File: src/rtl/color_manager_sync_gen.sv
// Raster timing generator for the Color Manager: HSync/VSync, the per-line Sync
// enable and the BackPorch/FrontPorch window bounds for the downstream pixel counter.
//
// state    | meaning
// H_SYNC   | line position k below the latched hsync length, HSync low
// H_LINE   | rest of the line (back porch, active, front porch)
// V_SYNC   | vertical sync lines, VSync low
// V_BACK   | vertical back-porch lines
// V_ACTIVE | active lines, Sync follows H_LINE, Line holds the index
// V_FRONT  | vertical front-porch lines; the last one closes the frame
module color_manager_sync_gen #(
  parameter int H_WIDTH          = 12,
  parameter int V_WIDTH          = 11,
  parameter int BACKPORCH_WIDTH  = 12,
  parameter int FRONTPORCH_WIDTH = 12
) (
  input  logic                        Clk,
  input  logic                        Rst,
  input  logic                        En,
  input  logic [H_WIDTH-1:0]          H_Sync_Len,
  input  logic [H_WIDTH-1:0]          H_Back_Len,
  input  logic [H_WIDTH-1:0]          H_Active_Len,
  input  logic [H_WIDTH-1:0]          H_Front_Len,
  input  logic [V_WIDTH-1:0]          V_Sync_Len,
  input  logic [V_WIDTH-1:0]          V_Back_Len,
  input  logic [V_WIDTH-1:0]          V_Active_Len,
  input  logic [V_WIDTH-1:0]          V_Front_Len,
  output logic                        HSync,
  output logic                        VSync,
  output logic                        Sync,
  output logic [BACKPORCH_WIDTH-1:0]  BackPorch,
  output logic [FRONTPORCH_WIDTH-1:0] FrontPorch,
  output logic [V_WIDTH-1:0]          Line,
  output logic                        Frame_Start,
  output logic                        Busy
);

  localparam logic [0:0] H_SYNC   = 1'b0;
  localparam logic [0:0] H_LINE   = 1'b1;
  localparam logic [1:0] V_SYNC   = 2'd0;
  localparam logic [1:0] V_BACK   = 2'd1;
  localparam logic [1:0] V_ACTIVE = 2'd2;
  localparam logic [1:0] V_FRONT  = 2'd3;

  // The line position must hold the sum of four segment lengths, hence two extra bits.
  localparam int KW = H_WIDTH + 2;
  localparam int AW = ((H_WIDTH > FRONTPORCH_WIDTH) ? H_WIDTH : FRONTPORCH_WIDTH) + 1;

  function automatic logic [H_WIDTH-1:0] clamp_h(input logic [H_WIDTH-1:0] x);
    return (x == '0) ? H_WIDTH'(1) : x;
  endfunction

  function automatic logic [V_WIDTH-1:0] clamp_v(input logic [V_WIDTH-1:0] x);
    return (x == '0) ? V_WIDTH'(1) : x;
  endfunction

  logic               busy_q, nxt_busy;
  logic [KW-1:0]      k_q, nxt_k;
  logic [1:0]         v_q, nxt_v;
  logic [V_WIDTH-1:0] vcnt_q, nxt_vcnt;
  logic [H_WIDTH-1:0] hs_q, hbp_q, hact_q, hfp_q;
  logic [H_WIDTH-1:0] nxt_hs, nxt_hbp, nxt_hact, nxt_hfp;
  logic [V_WIDTH-1:0] vs_q, vbp_q, vact_q, vfp_q;
  logic [V_WIDTH-1:0] nxt_vs, nxt_vbp, nxt_vact, nxt_vfp;

  logic [KW-1:0]      t_len;
  logic [V_WIDTH-1:0] v_len;
  logic               line_end, v_last, frame_end, start;
  logic [0:0]         nxt_h;
  logic [AW-1:0]      bp_full, fp_full;

  always_comb begin
    t_len = KW'(hs_q) + KW'(hbp_q) + KW'(hact_q) + KW'(hfp_q);
    unique case (v_q)
      V_SYNC:   v_len = vs_q;
      V_BACK:   v_len = vbp_q;
      V_ACTIVE: v_len = vact_q;
      default:  v_len = vfp_q;
    endcase
  end

  assign line_end  = (k_q == t_len - KW'(1));
  assign v_last    = (vcnt_q == v_len - V_WIDTH'(1));
  assign frame_end = busy_q && line_end && (v_q == V_FRONT) && v_last;
  assign start     = En && (!busy_q || frame_end);

  always_comb begin
    nxt_busy = busy_q;
    nxt_k    = k_q;
    nxt_v    = v_q;
    nxt_vcnt = vcnt_q;
    nxt_hs   = hs_q;
    nxt_hbp  = hbp_q;
    nxt_hact = hact_q;
    nxt_hfp  = hfp_q;
    nxt_vs   = vs_q;
    nxt_vbp  = vbp_q;
    nxt_vact = vact_q;
    nxt_vfp  = vfp_q;
    if (start) begin
      nxt_busy = 1'b1;
      nxt_k    = '0;
      nxt_v    = V_SYNC;
      nxt_vcnt = '0;
      nxt_hs   = clamp_h(H_Sync_Len);
      nxt_hbp  = clamp_h(H_Back_Len);
      nxt_hact = clamp_h(H_Active_Len);
      nxt_hfp  = clamp_h(H_Front_Len);
      nxt_vs   = clamp_v(V_Sync_Len);
      nxt_vbp  = clamp_v(V_Back_Len);
      nxt_vact = clamp_v(V_Active_Len);
      nxt_vfp  = clamp_v(V_Front_Len);
    end else if (frame_end) begin
      nxt_busy = 1'b0;
      nxt_k    = '0;
      nxt_v    = V_SYNC;
      nxt_vcnt = '0;
    end else if (busy_q) begin
      if (line_end) begin
        nxt_k = '0;
        if (v_last) begin
          nxt_v    = v_q + 2'd1;
          nxt_vcnt = '0;
        end else begin
          nxt_vcnt = vcnt_q + V_WIDTH'(1);
        end
      end else begin
        nxt_k = k_q + KW'(1);
      end
    end
  end

  assign nxt_h   = (nxt_k < KW'(nxt_hs)) ? H_SYNC : H_LINE;
  assign bp_full = AW'(nxt_hbp) - AW'(1);
  assign fp_full = AW'(nxt_hbp) + AW'(nxt_hact);

  always_ff @(posedge Clk) begin
    if (Rst) begin
      busy_q <= 1'b0;
      k_q    <= '0;
      v_q    <= V_SYNC;
      vcnt_q <= '0;
      hs_q   <= '0;
      hbp_q  <= '0;
      hact_q <= '0;
      hfp_q  <= '0;
      vs_q   <= '0;
      vbp_q  <= '0;
      vact_q <= '0;
      vfp_q  <= '0;
    end else begin
      busy_q <= nxt_busy;
      k_q    <= nxt_k;
      v_q    <= nxt_v;
      vcnt_q <= nxt_vcnt;
      hs_q   <= nxt_hs;
      hbp_q  <= nxt_hbp;
      hact_q <= nxt_hact;
      hfp_q  <= nxt_hfp;
      vs_q   <= nxt_vs;
      vbp_q  <= nxt_vbp;
      vact_q <= nxt_vact;
      vfp_q  <= nxt_vfp;
    end
  end

  // Outputs are registered from the next-state view so they line up with k and the vertical state.
  always_ff @(posedge Clk) begin
    if (Rst) begin
      HSync       <= 1'b1;
      VSync       <= 1'b1;
      Sync        <= 1'b0;
      BackPorch   <= '0;
      FrontPorch  <= '0;
      Line        <= '0;
      Frame_Start <= 1'b0;
      Busy        <= 1'b0;
    end else begin
      Busy        <= nxt_busy;
      Frame_Start <= start;
      HSync       <= !(nxt_busy && (nxt_h == H_SYNC));
      VSync       <= !(nxt_busy && (nxt_v == V_SYNC));
      Sync        <= nxt_busy && (nxt_h == H_LINE) && (nxt_v == V_ACTIVE);
      Line        <= (nxt_busy && (nxt_v == V_ACTIVE)) ? nxt_vcnt : '0;
      if (start) begin
        BackPorch  <= BACKPORCH_WIDTH'(bp_full);
        FrontPorch <= FRONTPORCH_WIDTH'(fp_full);
      end else if (!nxt_busy) begin
        BackPorch  <= '0;
        FrontPorch <= '0;
      end
    end
  end

endmodule
File: config.mk
export PLATFORM = asap7
export DESIGN_NAME = color_manager_sync_gen
export DESIGN_NICKNAME = d
export VERILOG_FILES = /design/src/rtl/color_manager_sync_gen.sv
export SDC_FILE = /design/constraint.sdc
export NUM_CORES = 1
export LEC_CHECK = 0
export ABC_CLOCK_PERIOD_IN_PS = 1330
export BUFFER_PORTS_ARGS = -buffer_cell BUFx2_ASAP7_75t_R
export CAP_MARGIN = 20
export CORE_ASPECT_RATIO = 0.75
export CORE_MARGIN = 1
export CORE_UTILIZATION = 65
export CORNER = BC
export CTS_CLUSTER_SIZE = 10
export DETAILED_ROUTE_END_ITERATION = 6
export PLACE_DENSITY = 0.91
export SLEW_MARGIN = 25
export SYNTH_ARGS = -nofsm -noshare
export SYNTH_HDL_FRONTEND = slang
export SYNTH_SLANG_ARGS = --single-unit
File: constraint.sdc
# times in ps, capacitances in fF
create_clock -name Clk -period 1330 [get_ports Clk]
set_input_delay 199.5 -clock Clk [delete_from_list [all_inputs] [get_ports Clk]]
set_output_delay 199.5 -clock Clk [all_outputs]
set_load 2 [all_outputs]
==> impl_metrics.ini, run 1 <==
[sta]
tightest_slew_ps = 271
slew_viol_final = 0
finalSetupViolCount = 0
rsz0062_at_grt = no
period_needed_ps = 838
finalHoldViolCount = 0
max_freq_mhz = 1190
worst_slack_ps = 492
max_slew_margin_pct = 15.3
fin_tns_setup_ps = 0
finalCritPeriodShare_pct = 63.0
finClkSkew_ps = 5.85

[clocking]
cts_root_buffer = BUFx4
cts_resized = 0
cts_sinks = 159
clk_latency_ps = 65
cts-buffers-inserted = 17
ctsHoldBuffers = 0
clk_pin_slew_ps = 14
post-cts-setup-buffer-count = 0
cts_tree = done
h-tree-depth = 4
clock_path_buffers = 2

[routing]
dr_wl_m4_um = 649
viasPerCell = 8.17
wl_per_cell_um = 2.42
firstDrtPassIters = 4
drc = 0
drt_first_iter_violations = 273
finalWirelength_mm = 3.55
m3_wirelength_mm = 1.58
drtAntennaViolNets = 0
vias = 11981
drt-m2-wl_mm = 1.23

[floorplanning]
start_util_pct = 66.7
num_rows = 49
dieArea_um2 = 311
die_w_um = 20.0
boundaryPins = 135
core-area_um2 = 238
die_h_um = 15.5

[yosys]
synth_cells = 1275
dominantRegCellSynth = DFFHQNx1
synthArstFlopShare_pct = 0
synth.distinct_cells = 46
yosysWarningCount = 1
synth_area_um2 = 159
yosysSeqAreaShare_pct = 29.2
syn_avg_cell_area_um2 = 0.124
ys_ff_latch = 159
syn-num-nets = 1394

[worst_hold_path]
hold_path.class = reg2reg

[place]
gp_congestion = 0.639
post-place-ws_ps = 516
placement.io_buffers = 134
dpl_cell_area_um2 = 166
dp_hpwl_mm = 2.65

[finish]
nFillCells = 1071
layout_commonest_cell = DFFHQNx1
area_growth_pct = 8.83
final_cell_mix = DFFHQNx1, INVx1, BUFx2
antenna_cells = 0
nets = 1476
drive_above_1_share_pct = 38.5
fin_area_um2 = 173

[global_route]
grt_start_max_net_pins = 86
gr-total-overflow = 0
grt_pass1_vias = 10739
grt_pass1_wl_mm = 5.46
grt_usage_pct = 13.5

[setup_path]
cp_max_fo = 85
crit_required_ps = 1385
path_class = reg2reg
worstSetupStartpointType = flop
crit_path_end_kind = flop
arrival_ps = 894

[run]
drv_cap = 0

[power_and_ir_drop]
worst_ir_drop_vdd_mv = 1.64
leakagePower_nw = 117
p_per_area_mw_per_mm2 = 4160

[outcome]
status = complete, no violations
==> per-stage QoR <==
step | utilization [%] | power (W) | hold WS, ps | std cells
2_1_floorplan | - | 0.000491 | 39.1 | 1275
3_3_place_gp | 69.6 | 0.000520 | 40.2 | 1436
3_5_place_dp | 69.6 | 0.000523 | 41.0 | 1436
4_1_cts | 72.6 | 0.000714 | 42.7 | 1467
5_1_grt | 72.6 | 0.000733 | 44.2 | 1467
6_report | 72.6 | 0.000719 | 42.4 | 1467
==> routing by layer <==
metal	vias to the layer above	global-route usage (%)	part of all wire [%]
M7	-	0	0.056
M1	4473	-	-
M2	6273	33.2	35
M6	4	0	0
M4	100	5.51	18
M5	4	2.46	2.5
M3	1127	25.1	44
==> worst max-delay path, stage by stage (launching register included) <==
cell and delay [ps]:
DFFHQNx1 57, XNOR2x2 33, FAx1 27, INVx1 12, FAx1 66, FAx1 37
INVx1 11, AO21x1 22, AO21x1 28, AND4x1 17, OR5x1 30, OR5x1 34
OR5x1 36, OR5x1 76, AND2x4 47, OA21x2 50, FAx1 27, OR2x2 24
OA221x2 19, OA221x2 18, OA31x2 19, MAJx2 22, OR3x1 18, AND5x1 28
AO221x1 15
==> worst paths after layout <==
path	slack [ps]	depth (start not counted)	start	end
worst min register to register	42	1	vbp_q[0]$_SDFFE_PP0P_	vbp_q[0]$_SDFFE_PP0P_
worst min-delay path	42	1	vbp_q[0]$_SDFFE_PP0P_	vbp_q[0]$_SDFFE_PP0P_
worst max register to register	492	24	hbp_q[2]$_SDFF_PP0_	FrontPorch[10]$_SDFFE_PP0P_
worst max-delay path	492	24	hbp_q[2]$_SDFF_PP0_	FrontPorch[10]$_SDFFE_PP0P_
==> state kept, by name (all words and copies together), names as in the netlist, 2 cells and up <==
register / flops
BackPorch: 12
FrontPorch: 12
Line: 11
hact_q: 12
hbp_q: 12
hfp_q: 12
hs_q: 12
k_q: 14
v_q: 2
vact_q: 11
vbp_q: 11
vcnt_q: 11
vfp_q: 11
vs_q: 11
==> cell type report <==
cell class	count	area (µm²)	share of cell area, %
well taps	98	2.86	1.66
repair buffers	138	10.1	5.86
clock buffers	21	4.71	2.73
inverters	155	6.81	3.94
multi-input cells	886	99.5	57.6
flip-flops and latches	159	46.4	26.9
clock inverters	10	2.27	1.32
==> synthesized netlist by cell type, types with 3 or more instances <==
cell type	number	area share, %
BUFx6f	3	0.28
AND3x1	69	3.8
AOI211x1	8	0.88
AND5x1	8	0.59
AOI21x1	15	1.1
AND4x1	11	0.71
AND2x2	50	2.8
AO221x1	6	0.55
AO22x1	3	0.25
DFFHQNx1	159	29
MAJx2	16	1.3
FAx1	24	3.1
XNOR2x2	73	7.4
OR4x1	31	2.0
OA21x2	44	2.8
AO21x1	41	2.3
OR5x1	11	0.81
AOI22x1	4	0.37
NAND2x1	113	6.2
NAND3x1	8	0.81
INVx1	154	4.2
AO32x1	15	1.1
OA211x2	85	6.2
OAI21x1	18	1.3
BUFx2	67	3.1
OR3x1	78	4.3
NOR2x1	55	3.0
XOR2x2	39	3.9
NOR3x1	9	0.91
OA31x2	4	0.55
OR2x2	30	1.7
BUFx3	3	0.17
OA22x2	4	0.37
==> power breakdown <==
group	total [W]	internal [W]	switching, W
Sequential	0.000202	0.000194	0.00000843
Clock	0.000194	0.000109	0.0000854
Combinational	0.000323	0.000166	0.000156
Total	0.000719	0.000468	0.000250
==> cells by family after synthesis <==
logic type / after synthesis / synth area share (%)
simple gates: 476 / 27.8
compound gates: 257 / 19.1
buf+inv: 230 / 8.04
flops: 159 / 29.2
xor+xnor: 113 / 11.4
fa+ha+maj: 40 / 4.41
Note: power is estimated with default switching activity, not from simulation.
==> inputs of run 2 (changes only) <==
- ABC_CLOCK_PERIOD_IN_PS: 1330 -> 780
- CORE_UTILIZATION: 65 -> 60
- PLACE_DENSITY: 0.91 -> 0.85
- clock period: 1330 -> 780 ps (I/O delays scaled with it)
==> run 2 against run 1 <==
Clock power grew 62%. Sequential share of layout area is essentially flat. Flip-flop and latch count is the same. Worst hold slack lost 1.7 ps. Critical endpoint unchanged.
==> impl_metrics.ini, run 2 (synthesis results as in run 1) <==
[outcome]
status = complete, no violations

[floorplanning]
die_h_um = 16.1
die_w_um = 20.8
start_util_pct = 61.5
boundaryPins = 135
dieArea_um2 = 334
num_rows = 51
core-area_um2 = 258

[power_and_ir_drop]
leakagePower_nw = 117
worst_ir_drop_vdd_mv = 2.58
p_per_area_mw_per_mm2 = 6970

[finish]
area_growth_pct = 8.98
layout_commonest_cell = DFFHQNx1
drive_above_1_share_pct = 38.8
stdcell_count = 1477
largest-register = k_q
fin_util_pct = 67.0
final_cell_mix = DFFHQNx1, INVx1, BUFx2
largest_reg_flops = 14
antenna_cells = 0
nets = 1481
fin_area_um2 = 173
regArea_um2 = 46.4
nFillCells = 1299
multiInputGateArea_um2 = 99.5

[place]
placement.io_buffers = 134
gp_congestion = 0.638
dp_hpwl_mm = 2.68
post-place-ws_ps = 60.6
placed_cells = 1445
dpl_cell_area_um2 = 166

[clocking]
clk_pin_slew_ps = 16
cts_resized = 0
ctsHoldBuffers = 0
cts_tree = done
cts_sinks = 159
post-cts-setup-buffer-count = 0
clock_path_buffers = 2
clk_latency_ps = 65
cts-buffers-inserted = 17
h-tree-depth = 4
cts_root_buffer = BUFx4

[setup_path]
worstSetupStartpointType = flop
crit_required_ps = 835
crit_path_end_kind = flop
arrival_ps = 788
cp_max_fo = 42
crit-reg2reg-launch = hbp_q[3]$_SDFF_PP0_
crit_start = hbp_q[3]$_SDFF_PP0_
path_class = reg2reg

[global_route]
grt_usage_pct = 12.8
grt_pass1_wl_mm = 5.51
gr-total-overflow = 0
grt_start_max_net_pins = 77
grt_pass1_vias = 10631

[sta]
finalSetupViolCount = 0
finalHoldViolCount = 0
tightest_slew_ps = 194
max_slew_margin_pct = 39.2
period_needed_ps = 733
fin_tns_setup_ps = 0
finClkSkew_ps = 5.21
finalCritPeriodShare_pct = 94.0
rsz0062_at_grt = no
worst_slack_ps = 46.7
max_freq_mhz = 1360
slew_viol_final = 0

[routing]
vias = 12003
wl_per_cell_um = 2.40
viasPerCell = 8.13
drc = 0
drtAntennaViolNets = 0
drt_first_iter_violations = 394
finalWirelength_mm = 3.55
firstDrtPassIters = 6

[run]
drv_cap = 0

[worst_hold_path]
hold_path.class = reg2reg
min_from = vbp_q[0]$_SDFFE_PP0P_
run 2: changes by cell type in the layout (fill, tap and decap cells not counted):
cell / previous run / this run
CKINVDCx8: 0 / 1
CKINVDCx10: 1 / 0
BUFx2: 134 / 135
CKINVDCx6p67: 3 / 2
BUFx24: 2 / 1
INVx5: 1 / 2
CKINVDCx5p33: 1 / 2
BUFx3: 4 / 9
run 2: where the power goes:
part	switching, W	leakage, nW	internal, W
Sequential	0.0000142	25.8	0.000330
Clock	0.000144	5.26	0.000170
Combinational	0.000264	85.9	0.000282
run 2: through the flow:
| step | power (W) | hold slack, ps |
|---|---|---|
| 2_1_floorplan | 0.000838 | 39.1 |
| 3_3_place_gp | 0.000888 | 40.2 |
| 3_5_place_dp | 0.000893 | 40.3 |
| 4_1_cts | 0.00120 | 41.1 |
| 5_1_grt | 0.00123 | 42.0 |
| 6_report | 0.00121 | 40.6 |
run 2: final cells by class:
class | count | share of cell area [%]
Clock buffer | 21 | 2.51
Multi-Input combinational cell | 886 | 57.6
Sequential cell | 159 | 26.8
Inverter | 155 | 3.94
Clock inverter | 11 | 1.34
Tap cell | 102 | 1.72
Timing Repair Buffer | 143 | 6.11
run 2: critical path, cell delays in order (launching register included):
cell and delay [ps]:
DFFHQNx1 60, XNOR2x2 34, FAx1 28, INVx1 13, FAx1 81, XOR2x2 41
XNOR2x2 21, AND2x2 17, NAND2x1 7, OR5x1 33, OR5x1 33, OR5x1 36
OR5x1 35, AND2x4 30, OA21x2 38, FAx1 28, OR2x2 24, OA221x2 18
OA221x2 17, OA31x2 20, MAJx2 22, OR3x1 17, AND5x1 28, AO221x1 15
run 2: worst paths after layout:
| kind | slack (ps) | depth (start not counted) | end |
|---|---|---|---|
| max | 47 | 23 | FrontPorch[10]$_SDFFE_PP0P_ |
| min | 41 | 1 | vbp_q[0]$_SDFFE_PP0P_ |
| max reg2reg | 47 | 23 | FrontPorch[10]$_SDFFE_PP0P_ |
| min reg2reg | 41 | 1 | vbp_q[0]$_SDFFE_PP0P_ |
run 2: routing by layer:
layer	wire [µm]	part of all wire, %	up-vias	track usage [%]
M1	-	-	4483	-
M2	1340	38	6414	32.5
M4	555	16	122	4.68
M7	0	0	-	0
M5	112	3.2	0	2.99
M3	1540	43	984	22.9
M6	0	0	0	0
==> inputs of run 3 (changes only) <==
- CORE_ASPECT_RATIO: 0.75 -> not set
==> run 3 against run 2 <==
Combinational power up 0.7%. Register-to-register slack hardly changed. Wire length increased by 0.45%. Design area rose by 0.62%. Largest cell class unchanged.
==> impl_metrics.ini, run 3 (synthesis results as in run 1) <==
[routing]
firstDrtPassIters = 4
top_layer = M5
viasPerCell = 8.02
dr_wl_m4_um = 481
wl_per_cell_um = 2.39
drc = 0
m3_wirelength_mm = 1.73
vias = 11973
finalWirelength_mm = 3.56
drtAntennaViolNets = 0
drt-m2-wl_mm = 1.22
drt_first_iter_violations = 317

[sta]
worst_slack_ps = 47.5
period_needed_ps = 732
max_slew_margin_pct = 31.7
finalSetupViolCount = 0
finalCritPeriodShare_pct = 93.9
slew_viol_final = 0
max_freq_mhz = 1370
finalHoldViolCount = 0
fin_tns_setup_ps = 0
finClkSkew_ps = 5.31
tightest_slew_ps = 219
rsz0062_at_grt = no

[finish]
drive_above_1_share_pct = 38.8
nets = 1481
largest-register = k_q
antenna_cells = 0
nFillCells = 1244
layout_commonest_cell = DFFHQNx1
final_cell_mix = DFFHQNx1, INVx1, BUFx2
fin_area_um2 = 174
area_growth_pct = 9.66
regArea_um2 = 46.4
largest_reg_flops = 14
multiInputGateArea_um2 = 99.5

[setup_path]
cp_cell_sequence = XNOR2x2 > FAx1 > INVx1 > FAx1 > FAx1 > XNOR2x2 > XNOR2x2 > AND2x2 > NAND2x1 > OR5x1 > OR5x1 > OR5x1 > OR5x1 > AND2x4 > OA21x2 > FAx1 > OR2x2 > OA221x2 > OA221x2 > OA31x2 > MAJx2 > OR3x1 > AND5x1 > AO221x1
crit_start = hbp_q[2]$_SDFF_PP0_
slowest_stage = FAx1
crit-reg2reg-launch = hbp_q[2]$_SDFF_PP0_
crit_path_end_kind = flop
worst_path_largest_cell_delay_ps = 64
crit_required_ps = 834
path_class = reg2reg
cp_max_fo = 38
arrival_ps = 787
worstSetupStartpointType = flop

[global_route]
grt_pass1_wl_mm = 5.53
grt_pass1_vias = 10984
gr-total-overflow = 0
grt_usage_pct = 12.7
grt_start_max_net_pins = 95

[power_and_ir_drop]
leakagePower_nw = 117
worst_ir_drop_vdd_mv = 2.98
p_per_area_mw_per_mm2 = 6940
total_power_w = 0.00121

[clocking]
cts_resized = 0
ctsHoldBuffers = 0
cts_sinks = 159
cts_tree = done
clock_path_buffers = 2
cts-buffers-inserted = 17
post-cts-setup-buffer-count = 0
h-tree-depth = 4
cts_root_buffer = BUFx4
clk_pin_slew_ps = 14
clk_latency_ps = 65

[floorplanning]
boundaryPins = 135
start_util_pct = 61.5
num_rows = 59
core-area_um2 = 258
die_w_um = 18.3
die_h_um = 18.3
dieArea_um2 = 333

[place]
dpl_cell_area_um2 = 167
gp_congestion = 0.612
post-place-ws_ps = 63.3
dp_hpwl_mm = 2.67
placement.io_buffers = 134

[worst_hold_path]
min_from = vfp_q[0]$_SDFFE_PP0P_
hold_path.class = reg2reg

[run]
drv_cap = 0

[outcome]
status = complete, no violations
## run 3: cell type report
| class | instances | share of cell area (%) |
|---|---|---|
| Tap cell | 118 | 1.98 |
| Timing Repair Buffer | 143 | 6.13 |
| Inverter | 155 | 3.91 |
| Clock inverter | 13 | 1.79 |
| Multi-Input combinational cell | 886 | 57.2 |
| Sequential cell | 159 | 26.7 |
| Clock buffer | 19 | 2.32 |
## run 3: final timing paths
| path | slack, ps | depth (start not counted) | endpoint |
|---|---|---|---|
| max | 48 | 24 | FrontPorch[10]$_SDFFE_PP0P_ |
| min reg2reg | 41 | 1 | vfp_q[0]$_SDFFE_PP0P_ |
| min | 41 | 1 | vfp_q[0]$_SDFFE_PP0P_ |
| max reg2reg | 48 | 24 | FrontPorch[10]$_SDFFE_PP0P_ |
## run 3: per-layer routing
layer / vias to the layer above / track usage, %
M2: 6443 / 28.9
M1: 4482 / -
M6: 0 / 0
M7: - / 0
M5: 0 / 3.50
M3: 931 / 25.2
M4: 117 / 4.14
## run 3: stage by stage
step                      utilization, %  hold WS [ps]  instances
after global routing                67.4          42.8       1493
final                               67.4          41.4       1493
after global placement              64.6          40.3       1461
after floorplan                        -          39.1       1275
after CTS                           67.4          40.9       1493
after detailed placement            64.6          40.2       1461
## run 3: critical path: cells and delay by family, from the launching register on
family	cells	cell delay (ps)
AOI/OAI and AO/OA	5	110
xor gates and xnor gates	3	84
adders and majority gates	5	180
buffers and inverters	1	12
DFF	1	56
and+or+nand+nor	10	256
## run 3: where the power goes
group / switching, W / total, W / internal, W / leakage, nW
Combinational: 0.000267 / 0.000550 / 0.000283 / 86.2
Sequential: 0.0000140 / 0.000344 / 0.000330 / 25.8
Clock: 0.000150 / 0.000313 / 0.000163 / 5.22
